## src/rtl/valve_pump_seq.sv

```systemverilog
// valve_pump_seq
//   Peristaltic pump sequencer for a chain of NUM_VALVES series valves. Drives
//   a rotating close pattern (CLOSE_MASK rotated by the step index) onto the
//   valve air_in lines. Each step lasts dwell+1 clocks, and one pump cycle is
//   NUM_VALVES steps. A run lasts pump_count cycles, or runs until stop when
//   pump_count is 0.
//
//   Optional build macro VALVE_PUMP_DEADTIME_EN inserts a one-clock all-closed
//   slot between consecutive steps.
//
// Ports
//   clk          in   rising-edge clock
//   rst          in   asynchronous active-high reset
//   start        in   run request, honoured only in IDLE
//   stop         in   early-termination request, honoured only in RUN
//   dir          in   0 = rotate left (forward), 1 = rotate right; latched on start
//   dwell_cycles in   extra clocks per step; latched on start
//   pump_count   in   cycles to run, 0 = continuous; latched on start
//   air_out      out  valve pattern, bit i drives valve i (1 = closed)
//   phase        out  current step index
//   busy         out  high while running
//   done         out  one-clock completion / stop pulse
module valve_pump_seq #(
  parameter int                    NUM_VALVES = 3,
  parameter logic [NUM_VALVES-1:0] CLOSE_MASK = 3'b011,
  parameter int                    DWELL_W    = 8,
  parameter int                    COUNT_W    = 8,
  parameter int                    PHASE_W    = 2
) (
  input  logic                  clk,
  input  logic                  rst,
  input  logic                  start,
  input  logic                  stop,
  input  logic                  dir,
  input  logic [DWELL_W-1:0]    dwell_cycles,
  input  logic [COUNT_W-1:0]    pump_count,
  output logic [NUM_VALVES-1:0] air_out,
  output logic [PHASE_W-1:0]    phase,
  output logic                  busy,
  output logic                  done
);

  localparam logic [1:0] S_IDLE   = 2'd0;
  localparam logic [1:0] S_RUN    = 2'd1;
  localparam logic [1:0] S_FINISH = 2'd2;

  localparam logic [NUM_VALVES-1:0] ALL_CLOSED = '1;
  localparam logic [PHASE_W-1:0]    LAST_PHASE = PHASE_W'(NUM_VALVES - 1);

  // Rotation within NUM_VALVES bits via a doubled copy of the mask.
  function automatic logic [NUM_VALVES-1:0] rot_pattern(input logic [PHASE_W-1:0] sh,
                                                        input logic rev);
    logic [2*NUM_VALVES-1:0] dbl;
    dbl = {CLOSE_MASK, CLOSE_MASK};
    if (rev) begin
      dbl = dbl >> sh;
      return dbl[NUM_VALVES-1:0];
    end
    dbl = dbl << sh;
    return dbl[2*NUM_VALVES-1:NUM_VALVES];
  endfunction

  logic [1:0]            state_q, state_d;
  logic [PHASE_W-1:0]    phase_q, phase_d;
  logic [DWELL_W-1:0]    dwell_cnt_q, dwell_cnt_d;
  logic [COUNT_W-1:0]    cyc_cnt_q, cyc_cnt_d;
  logic                  stop_q, stop_d;
  logic [NUM_VALVES-1:0] air_q, air_d;
  logic                  busy_q, busy_d;
  logic                  done_q, done_d;
  logic                  dir_q, dir_d;
  logic [DWELL_W-1:0]    dwell_q, dwell_d;
  logic [COUNT_W-1:0]    count_q, count_d;
`ifdef VALVE_PUMP_DEADTIME_EN
  logic                  dead_q, dead_d;
`endif

  logic                  term;
  logic                  wrap;
  logic [PHASE_W-1:0]    next_phase;
  logic [COUNT_W-1:0]    cyc_inc;
  logic                  count_hit;

  always_comb begin
    state_d     = state_q;
    phase_d     = phase_q;
    dwell_cnt_d = dwell_cnt_q;
    cyc_cnt_d   = cyc_cnt_q;
    stop_d      = stop_q;
    air_d       = air_q;
    busy_d      = busy_q;
    done_d      = 1'b0;
    dir_d       = dir_q;
    dwell_d     = dwell_q;
    count_d     = count_q;
`ifdef VALVE_PUMP_DEADTIME_EN
    dead_d      = dead_q;
`endif

    term       = (dwell_cnt_q == dwell_q);
    wrap       = (phase_q == LAST_PHASE);
    next_phase = wrap ? '0 : phase_q + PHASE_W'(1);
    cyc_inc    = cyc_cnt_q + COUNT_W'(1);
    // Continuous mode never hits: the counter just wraps.
    count_hit  = (count_q != '0) && (cyc_inc == count_q);

    case (state_q)
      S_IDLE: begin
        if (start) begin
          state_d     = S_RUN;
          dir_d       = dir;
          dwell_d     = dwell_cycles;
          count_d     = pump_count;
          phase_d     = '0;
          dwell_cnt_d = '0;
          cyc_cnt_d   = '0;
          stop_d      = 1'b0;
          busy_d      = 1'b1;
          air_d       = CLOSE_MASK;
`ifdef VALVE_PUMP_DEADTIME_EN
          dead_d      = 1'b0;
`endif
        end
      end
      S_RUN: begin
        if (stop) stop_d = 1'b1;
`ifdef VALVE_PUMP_DEADTIME_EN
        // Dead slot: phase still shows the outgoing step; load the next one now.
        if (dead_q) begin
          dead_d  = 1'b0;
          phase_d = next_phase;
          air_d   = rot_pattern(next_phase, dir_q);
        end else
`endif
        if (!term) begin
          dwell_cnt_d = dwell_cnt_q + DWELL_W'(1);
        end else begin
          dwell_cnt_d = '0;
          if (wrap) cyc_cnt_d = cyc_inc;
          // A stop seen on the terminal clock itself still ends this step.
          if (stop_q || stop || (wrap && count_hit)) begin
            state_d = S_FINISH;
            air_d   = ALL_CLOSED;
            busy_d  = 1'b0;
            done_d  = 1'b1;
            phase_d = '0;
          end else begin
`ifdef VALVE_PUMP_DEADTIME_EN
            dead_d  = 1'b1;
            air_d   = ALL_CLOSED;
`else
            phase_d = next_phase;
            air_d   = rot_pattern(next_phase, dir_q);
`endif
          end
        end
      end
      S_FINISH: begin
        state_d = S_IDLE;
      end
      default: begin
        state_d = S_IDLE;
        air_d   = ALL_CLOSED;
        busy_d  = 1'b0;
        phase_d = '0;
      end
    endcase
  end

  // Control and output registers
  always_ff @(posedge clk or posedge rst) begin
    if (rst) begin
      state_q     <= S_IDLE;
      phase_q     <= '0;
      dwell_cnt_q <= '0;
      cyc_cnt_q   <= '0;
      stop_q      <= 1'b0;
      air_q       <= ALL_CLOSED;
      busy_q      <= 1'b0;
      done_q      <= 1'b0;
`ifdef VALVE_PUMP_DEADTIME_EN
      dead_q      <= 1'b0;
`endif
    end else begin
      state_q     <= state_d;
      phase_q     <= phase_d;
      dwell_cnt_q <= dwell_cnt_d;
      cyc_cnt_q   <= cyc_cnt_d;
      stop_q      <= stop_d;
      air_q       <= air_d;
      busy_q      <= busy_d;
      done_q      <= done_d;
`ifdef VALVE_PUMP_DEADTIME_EN
      dead_q      <= dead_d;
`endif
    end
  end

  // Run configuration, only meaningful while busy
  always_ff @(posedge clk) begin
    dir_q   <= dir_d;
    dwell_q <= dwell_d;
    count_q <= count_d;
  end

  assign air_out = air_q;
  assign phase   = phase_q;
  assign busy    = busy_q;
  assign done    = done_q;

endmodule

```

## config.mk

```make
export PLATFORM = ihp-sg13g2
export DESIGN_NAME = valve_pump_seq
export DESIGN_NICKNAME = d
export VERILOG_FILES = /design/src/rtl/valve_pump_seq.sv
export SDC_FILE = /design/constraint.sdc
export NUM_CORES = 1
export LEC_CHECK = 0
export ABC_AREA = 0
export BUFFER_PORTS_ARGS = -buffer_cell sg13g2_buf_2
export CELL_PAD_IN_SITES_DETAIL_PLACEMENT = 1
export CELL_PAD_IN_SITES_GLOBAL_PLACEMENT = 2
export CORE_MARGIN = 20
export CORE_UTILIZATION = 30
export CTS_CLUSTER_SIZE = 5
export DETAILED_ROUTE_END_ITERATION = 8
export PLACE_DENSITY_LB_ADDON = 0.05
export SYNTH_ARGS = -nofsm -noshare
export SYNTH_HDL_FRONTEND = slang
export SYNTH_SLANG_ARGS = --single-unit
```

## constraint.sdc

```tcl
create_clock -name clk -period 1.84 [get_ports clk]
set_clock_uncertainty 0.05 [all_clocks]
set_input_delay 0.368 -clock clk [delete_from_list [all_inputs] [get_ports clk]]
set_output_delay 0.368 -clock clk [all_outputs]
set_load 0.01 [all_outputs]
```

==> flow_metrics.env, run 1 <==
export IMPL_clockPowerShare_pct=13.2
export IMPL_netlist_cell_type_count=32
export IMPL_vias=1644
export IMPL_placed_area_sq_um=4470
export IMPL_drtIter0Drc=61
export IMPL_multiInputGateArea_sq_um=1840
export IMPL_die_area_sq_um=24500
export IMPL_yosysMostFrequentCell="dfrbpq_1"
export IMPL_finalHoldViolations=0
export IMPL_yosys_area_top_type_share_pct=51.6
export IMPL_synth_ff_type="dfrbpq_1"
export IMPL_slowest_stage="dfrbpq_1"
export IMPL_cts_buffers=9
export IMPL_yosysWarnings=1
export IMPL_rows=30
export IMPL_synthTopCellsByArea="dfrbpq_1 (52%), mux2_1 (9.3%), xor2_1 (5.7%), nor2_1 (3.9%), o21ai_1 (2.9%)"
export IMPL_p_switching_mw=0.789
export IMPL_min_period_ps=1530
export IMPL_p_sw_share_pct=25.2
export IMPL_synth_common_cells="dfrbpq_1 (43), nor2_1 (22), mux2_1 (21)"
export IMPL_worst_setup_path_type="reg -> reg"
export IMPL_antenna_cells=0
export IMPL_drive_gt1_share_pct=15.1
export IMPL_grt_antenna_before_repair=0
export IMPL_postSynthAreaPerCell_sq_um=18.4
export IMPL_p_int_mw=2.34
export IMPL_htree_num_levels=3
export IMPL_hpwlAfterDp_um=5890
export IMPL_ff_latch_area_sq_um=2110
export IMPL_cts_setup_buffers=0
export IMPL_final_area_sq_um=4620
export IMPL_end_kind="flop"
export IMPL_overflow=0
export IMPL_fanout_violations=0
export IMPL_cts_resized=0
export IMPL_p_seq_share_pct=62.2
export IMPL_cts_hold_buf=0
export IMPL_wl_metal3_um=3310
export IMPL_cts_tree="done"
export IMPL_die_height_um=157
export IMPL_nWellTaps=0
export IMPL_cts_sinks=43
export IMPL_ys_ff_latch=43
export IMPL_max_cap_viol_count=0
export IMPL_syn_area_sq_um=4080
export IMPL_track_usage_pct=4.64
export IMPL_cp_cell_sequence="and4_1 > nand4_1 > xnor2_1 > nor4_2 > a21o_2 > and2_1"
export IMPL_ant_nets=0
export IMPL_wl_per_cell_um=27.0
export IMPL_ios=28
export IMPL_fp_dieW_um=157
export IMPL_gp_congestion=0.481
export IMPL_p_total_mw=3.13
export IMPL_clock_fmax_ghz=0.656
export IMPL_synth_top_area_cell="dfrbpq_1"
export IMPL_cts_root_buf="buf_4"
export IMPL_cp_required_ps=1910
export IMPL_syn2layout_area_growth_pct=13.3
export IMPL_routed_wl_metal4_um=132
export IMPL_fin_tns_setup_ps=0
export IMPL_hp_class="in -> reg"
export IMPL_cts_max_path_buffers=2
export IMPL_postSynthCellCount=222
export IMPL_start_util_pct=31.0
export IMPL_routed_wirelength_um=7670
export IMPL_critical_path_arrival_ps=1590
export IMPL_report_final_slew_viol_count=0
export IMPL_holdWs_ps=246
export IMPL_drt_metal2_wl_um=4230
export IMPL_peakVddDrop_mv=5.58
export IMPL_start_kind="flop"
export IMPL_io_buffers=27
export IMPL_pwr_share_comb_pct=24.5
export IMPL_rsz0062_at_grt="no"
export IMPL_tightestPinTransition_ps=279
export IMPL_grt_first_pass_wirelength_um=12500
export IMPL_route_detailed_drc=0
export IMPL_grt_pass1_vias=1859
export IMPL_yosysSeqAreaShare_pct=51.6
export IMPL_fillers=947
export IMPL_via_per_inst=5.79
export IMPL_grt_max_degree=9
export IMPL_core_area_sq_um=13200
export IMPL_cts_clk_slew_worst_paths_ps=50
export IMPL_clock_latency_ps=230
export IMPL_crit_path_max_fanout=6
export IMPL_setup_viol=0
export IMPL_slowest_delay_ps=260
export IMPL_layout_nets=302
export IMPL_dr_pass1_iters=4
export IMPL_leakagePower_nw=528
export IMPL_fin_crit_sh_pct=82.9
export IMPL_max_slew_margin_pct=88.9
export IMPL_status="finished, final reports clean"
export IMPL_p_per_area_nw_per_um2=678
registers in the layout, indices dropped and copies added, names as in the netlist:
name         flops
air_out          3
busy             1
count_q          8
cyc_cnt_q        8
dir_q            1
done             1
dwell_cnt_q      8
dwell_q          8
phase            2
state_q          2
stop_q           1
critical path: cells and delay by family, from the launching register on:
| kind | cells | cell delay (ps) |
|---|---|---|
| simple gates | 4 | 730 |
| xor+xnor | 1 | 190 |
| flops | 1 | 260 |
| compound gates | 1 | 170 |
power groups by stage:
| stage | Clock (mW) | Sequential, mW | Combinational [mW] |
|---|---|---|---|
| floorplan | 0 | 1.90 | 0.613 |
| global placement | 0 | 1.98 | 0.775 |
| detailed placement | 0 | 1.98 | 0.780 |
| CTS | 0.439 | 1.97 | 0.789 |
| global route | 0.476 | 2.00 | 0.870 |
| finish | 0.415 | 1.95 | 0.769 |
stage by stage:
step,util (%),setup slack [ps],cells
global placement,33.9,333,270
CTS,35.1,317,284
detailed placement,33.9,315,270
global route,35.1,209,284
floorplan,-,495,238
finish,35.1,315,284
logic make-up (layout without fill, tap and decap cells):
kind of cell,count (synthesis),after routing,share of synthesized area [%]
AND/OR/NAND/NOR,80,80,18.3
XOR/XNOR,23,23,8.18
multiplexers,21,21,9.33
other,1,17,0.178
flip-flops,43,43,51.6
AO/OA/AOI/OAI,36,36,9.29
buffers and inverters,18,64,3.16
worst paths after layout:
kind | start | end | slack [ps] | cells past startpoint
min in group asynchronous | rst | phase[0] | 450 | 2
min | pump_count[3] | count_q[3] | 250 | 3
max reg2reg | cyc_cnt_q[1] | state_q[1] | 320 | 6
max | cyc_cnt_q[1] | state_q[1] | 320 | 6
max in group asynchronous | rst | dwell_cnt_q[4] | 960 | 4
min reg2reg | stop_q | stop_q | 260 | 2
cell usage in the layout (no fill, tap or decap):
master	n
xnor2_1	7
and4_1	2
nand3b_1	2
nor2b_1	7
mux2_1	21
nor2_1	22
nand2b_1	1
a21o_2	1
o21ai_1	13
nand2_1	14
a221oi_1	3
nand4_1	4
inv_1	17
and2_1	5
dfrbpq_1	43
buf_4	10
buf_2	27
nor3_1	6
or2_1	2
nand2_2	1
and3_1	3
a22oi_1	3
xor2_1	16
a21o_1	7
tiehi	17
buf_1	10
and3_2	1
nand3_1	5
a21oi_1	9
nor4_2	3
or3_1	1
nor4_1	1
per-layer routing:
layer / global-route usage, % / part of all wire, % / up-vias
Metal1: - / - / 905
Metal2: 12.0 / 55 / 724
Metal3: 7.14 / 43 / 15
Metal4: 0 / 1.7 / 0
Metal5: 0 / 0 / -
final cells by class:
cell class,count,share of cell area (%)
timing repair buffer,38,7.18
clock buffer,9,2.82
sequential,43,45.5
clock inverter,5,0.588
multi-input combinational,160,39.8
inverter,12,1.41
tie,17,2.67
Note: power is estimated with default switching activity, not from simulation.
==> run 2: changes to the inputs <==
clock period = 1.5 ns   (was 1.84 ns; I/O delays follow)
==> run 2 against run 1 <==
  * Non-clock buffer count increased by 11
  * Total power increased by 24%
  * Die area unchanged
  * Largest power group unchanged
==> flow_metrics.env, run 2 (same netlist as run 1, synthesis figures left out) <==
export IMPL_report_final_slew_viol_count=0
export IMPL_holdWs_ps=173
export IMPL_layout_cells_most_common_list="dfrbpq_1 (43), buf_2 (31), nor2_1 (22), mux2_1 (21)"
export IMPL_crit_buf_inv=2
export IMPL_cts_clk_slew_worst_paths_ps=50
export IMPL_drtIter0Drc=54
export IMPL_hpwlAfterDp_um=6010
export IMPL_grt_first_pass_wirelength_um=12000
export IMPL_die_height_um=157
export IMPL_clock_latency_ps=240
export IMPL_die_area_sq_um=24500
export IMPL_layout_nets=313
export IMPL_cp_cell_sequence="xor2_1 > nor4_2 > nand2_2 > buf_4 > a22oi_1 > buf_2 > mux2_1"
export IMPL_setup_viol=0
export IMPL_vias=1674
export IMPL_overflow=0
export IMPL_fin_tns_setup_ps=0
export IMPL_route_detailed_drc=0
export IMPL_cts_root_buf="buf_4"
export IMPL_leakagePower_nw=519
export IMPL_fp_dieW_um=157
export IMPL_crit_path_max_fanout=5
export IMPL_start_util_pct=31.0
export IMPL_worstHoldStart="pump_count[3]"
export IMPL_worstReg2RegStart="dwell_cnt_q[3]"
export IMPL_routed_wirelength_um=7800
export IMPL_wl_metal3_um=3360
export IMPL_status="finished, final reports clean"
export IMPL_cp_top_family="simple AND/OR/NAND/NOR gates"
export IMPL_finalHoldViolations=0
export IMPL_slowest_delay_ps=240
export IMPL_cts_tree="done"
export IMPL_fin_crit_sh_pct=92.0
export IMPL_tightestPinTransition_ps=278
export IMPL_drive_gt1_share_pct=16.6
export IMPL_track_usage_pct=4.57
export IMPL_gp_congestion=0.480
export IMPL_drt_metal2_wl_um=4400
export IMPL_slowest_stage="nor4_2"
export IMPL_peakVddDrop_mv=6.61
export IMPL_grt_max_degree=9
export IMPL_worst_setup_path_type="reg -> reg"
export IMPL_via_per_inst=5.67
export IMPL_core_area_sq_um=13200
export IMPL_ant_nets=0
export IMPL_final_common_cell="dfrbpq_1"
export IMPL_min_period_ps=1380
export IMPL_ios=28
export IMPL_max_cap_viol_count=0
export IMPL_start_kind="flop"
export IMPL_fanout_violations=0
export IMPL_critical_path_arrival_ps=1450
export IMPL_startpoint="dwell_cnt_q[3]"
export IMPL_dr_pass1_iters=4
export IMPL_cts_sinks=43
export IMPL_grt_pass1_vias=1853
export IMPL_end_kind="flop"
export IMPL_nWellTaps=0
export IMPL_antenna_cells=0
export IMPL_htree_num_levels=3
export IMPL_rsz0062_at_grt="no"
export IMPL_cp_required_ps=1570
export IMPL_clock_fmax_ghz=0.725
export IMPL_routed_wl_metal4_um=39
export IMPL_p_per_area_nw_per_um2=821
export IMPL_rows=30
export IMPL_syn2layout_area_growth_pct=15.6
export IMPL_wl_per_cell_um=26.4
export IMPL_cts_buffers=9
export IMPL_cts_max_path_buffers=2
export IMPL_hp_class="in -> reg"
export IMPL_max_slew_margin_pct=88.9
export IMPL_grt_antenna_before_repair=0
export IMPL_io_buffers=27
## run 2: cell types whose count changed in the layout (fill, tap and decap cells not counted), sizes merged
| cell | delta |
|---|---|
| buf | +11 |
## run 2: layout make-up
class	count	area, sq um
Inverter	12	65.3
Sequential cell	43	2110
Timing Repair Buffer	49	426
Clock buffer	9	131
Fill cell	949	8450
Multi-Input combinational cell	160	1840
Tie cell	17	123
Clock inverter	5	27.2
## run 2: path summary, 6_finish.rpt
check                      slack [ps]  cells after the start              to
setup reg to reg                  120                      7        phase[1]
setup / recovery                  120                      7        phase[1]
max in group asynchronous         760                      3    cyc_cnt_q[2]
hold / removal                    170                      3      count_q[3]
hold reg to reg                   270                      2          stop_q
min in group asynchronous         290                      2  dwell_cnt_q[2]
## run 2: what timing repair did
item | CTS | global route
setup buffers | 0 | 5
hold buffers | 0 | 0
endpoints found under the setup margin | 0 | 10
gates resized for setup | 0 | 1
## run 2: power by group
part | internal [mW] | switching, mW
combinational | 0.530 | 0.457
clock | 0.231 | 0.277
sequential | 2.13 | 0.248
total | 2.89 | 0.982
## run 2: metal layers
metal   GRT usage (%)  vias up  part of all wire (%)
Metal4              0        0                  0.50
Metal2           11.8      743                    56
Metal1              -      925                     -
Metal3           7.05        6                    43
Metal5              0        -                     0
## run 2: stage by stage
step                      area [sq um]  std cells  setup slack (ps)  power [mW]  utilization [%]
after floorplan                   4200        238               211        3.08                -
after global placement            4510        276              63.3        3.40             34.2
after detailed placement          4510        276              71.9        3.40             34.2
after CTS                         4670        290              27.4        3.92             35.4
after global routing              4720        295              37.4        4.11             35.8
final                             4720        295               121        3.87             35.8
## run 2: worst register-to-register path, stage delays in order (launching register included)
cell and delay, ps:
dfrbpq_1 230, xor2_1 130, nor4_2 240, nand2_2 130
buf_4 110, a22oi_1 80, buf_2 130, mux2_1 170
==> run 3: changes to the inputs <==
clock period = 1.4 ns   (was 1.5 ns; I/O delays follow)
==> run 3 against run 2 <==
  * Via count up 0.84%
  * Largest power group unchanged
  * Clock-buffer cell count did not move
  * Largest cell class unchanged
  * Wire length shrank 0.53%
  * Sequential share of layout area is 0.95 points lower
  * Critical path type unchanged
==> flow_metrics.env, run 3 (same netlist as run 1, synthesis figures left out) <==
export IMPL_report_final_slew_viol_count=0
export IMPL_rows=30
export IMPL_start_kind="flop"
export IMPL_fanout_violations=0
export IMPL_fp_dieW_um=157
export IMPL_fin_crit_sh_pct=93.8
export IMPL_slowest_stage="nor4_2"
export IMPL_finalHoldViolations=0
export IMPL_max_slew_margin_pct=91.5
export IMPL_wl_per_cell_um=25.3
export IMPL_vias=1688
export IMPL_peakVddDrop_mv=11.5
export IMPL_crit_path_max_fanout=4
export IMPL_drtIter0Drc=43
export IMPL_htree_num_levels=3
export IMPL_drive_gt1_share_pct=19.2
export IMPL_fin_tns_setup_ps=0
export IMPL_clock_fmax_ghz=0.762
export IMPL_cts_tree="done"
export IMPL_end_kind="flop"
export IMPL_p_per_area_nw_per_um2=867
export IMPL_drt_metal2_wl_um=4310
export IMPL_ant_nets=0
export IMPL_grt_antenna_before_repair=0
export IMPL_grt_first_pass_wirelength_um=12300
export IMPL_gp_congestion=0.478
export IMPL_max_cap_viol_count=0
export IMPL_routed_wirelength_um=7760
export IMPL_fillers=923
export IMPL_layout_nets=325
export IMPL_syn2layout_area_growth_pct=18.3
export IMPL_grt_pass1_vias=1901
export IMPL_cts_max_path_buffers=2
export IMPL_route_detailed_drc=0
export IMPL_slowest_delay_ps=210
export IMPL_cts_clk_slew_worst_paths_ps=50
export IMPL_cts_root_buf="buf_4"
export IMPL_via_per_inst=5.50
export IMPL_dr_pass1_iters=4
export IMPL_hpwlAfterDp_um=6060
export IMPL_min_period_ps=1310
export IMPL_cp_required_ps=1470
export IMPL_setup_viol=0
export IMPL_holdWs_ps=158
export IMPL_track_usage_pct=4.61
export IMPL_cp_top_family="simple AND/OR/NAND/NOR gates"
export IMPL_io_buffers=27
export IMPL_antenna_cells=0
export IMPL_cts_buffers=9
export IMPL_p_total_mw=4.19
export IMPL_status="finished, final reports clean"
export IMPL_nWellTaps=0
export IMPL_hp_class="in -> reg"
export IMPL_overflow=0
export IMPL_crit_buf_inv=1
export IMPL_path_common_cell="nor4_2"
export IMPL_wl_metal3_um=3420
export IMPL_ff_latch_area_sq_um=2110
export IMPL_layout_cells_most_common_list="dfrbpq_1 (42), buf_2 (38), nor2_1 (22), mux2_1 (21), buf_1 (21)"
export IMPL_leakagePower_nw=519
export IMPL_start_util_pct=31.0
export IMPL_cts_hold_buf=0
export IMPL_grt_max_degree=9
export IMPL_core_area_sq_um=13200
export IMPL_clock_latency_ps=230
export IMPL_die_area_sq_um=24500
export IMPL_critical_path_arrival_ps=1380
export IMPL_cts_sinks=43
export IMPL_final_common_cell="dfrbpq_1"
export IMPL_worst_setup_path_type="reg -> reg"
export IMPL_die_height_um=157
export IMPL_multiInputGateArea_sq_um=1850
export IMPL_routed_wl_metal4_um=34
export IMPL_tightestPinTransition_ps=213
export IMPL_ios=28
export IMPL_cp_cell_sequence="xor2_1 > nor4_2 > nand2_2 > buf_4 > nor4_2 > a21o_2 > and2_1"
==> run 3: metal layers <==
layer / GRT usage, % / vias up / part of all wire, %
Metal1: - / 950 / -
Metal2: 11.6 / 730 / 56
Metal3: 7.34 / 8 / 44
Metal4: 0 / 0 / 0.44
Metal5: 0 / - / 0
==> run 3: layout make-up <==
type / count / area share [%]
Sequential cell: 43 / 43.7
Multi-Input combinational cell: 160 / 38.3
Timing Repair Buffer: 61 / 10.9
Clock buffer: 9 / 2.71
Tie cell: 17 / 2.56
Inverter: 12 / 1.35
Clock inverter: 5 / 0.564
==> run 3: per-stage QoR <==
stage / util, % / cells / cell area, sq um / setup slack [ps]
CTS: 36.4 / 304 / 4800 / 31.3
detailed placement: 34.9 / 286 / 4600 / -20.4
floorplan: - / 238 / 4200 / 111
global placement: 34.9 / 286 / 4600 / -12.9
global route: 36.7 / 307 / 4830 / -7.06
finish: 36.7 / 307 / 4830 / 87.1
==> run 3: final timing paths <==
check	end	from	slack (ps)	cells after the start
worst max-delay path	state_q[1]	dwell_cnt_q[0]	90	7
min in group asynchronous	dwell_cnt_q[0]	rst	360	2
worst min-delay path	count_q[3]	pump_count[3]	160	3
worst min register to register	stop_q	stop_q	260	2
max in group asynchronous	cyc_cnt_q[0]	rst	720	3
worst max register to register	state_q[1]	dwell_cnt_q[0]	90	7
==> run 3: worst reg2reg max path, stage delays in order (launching register included) <==
cell      delay, ps
dfrbpq_1        200
xor2_1          130
nor4_2          210
nand2_2         100
buf_4           100
nor4_2          140
a21o_2          170
and2_1          100
==> run 3: repair_timing <==
| action | in CTS | in global routing |
|---|---|---|
| gates resized for setup | 0 | 5 |
| setup buffers | 4 | 3 |
| pin swaps | 2 | 4 |
| endpoints found under the setup margin | 6 | 11 |
==> run 3: where the power goes <==
part	internal, mW	switching [mW]	total [mW]
sequential	2.29	0.250	2.54
combinational	0.596	0.512	1.11
clock	0.247	0.297	0.544
total	3.13	1.06	4.19
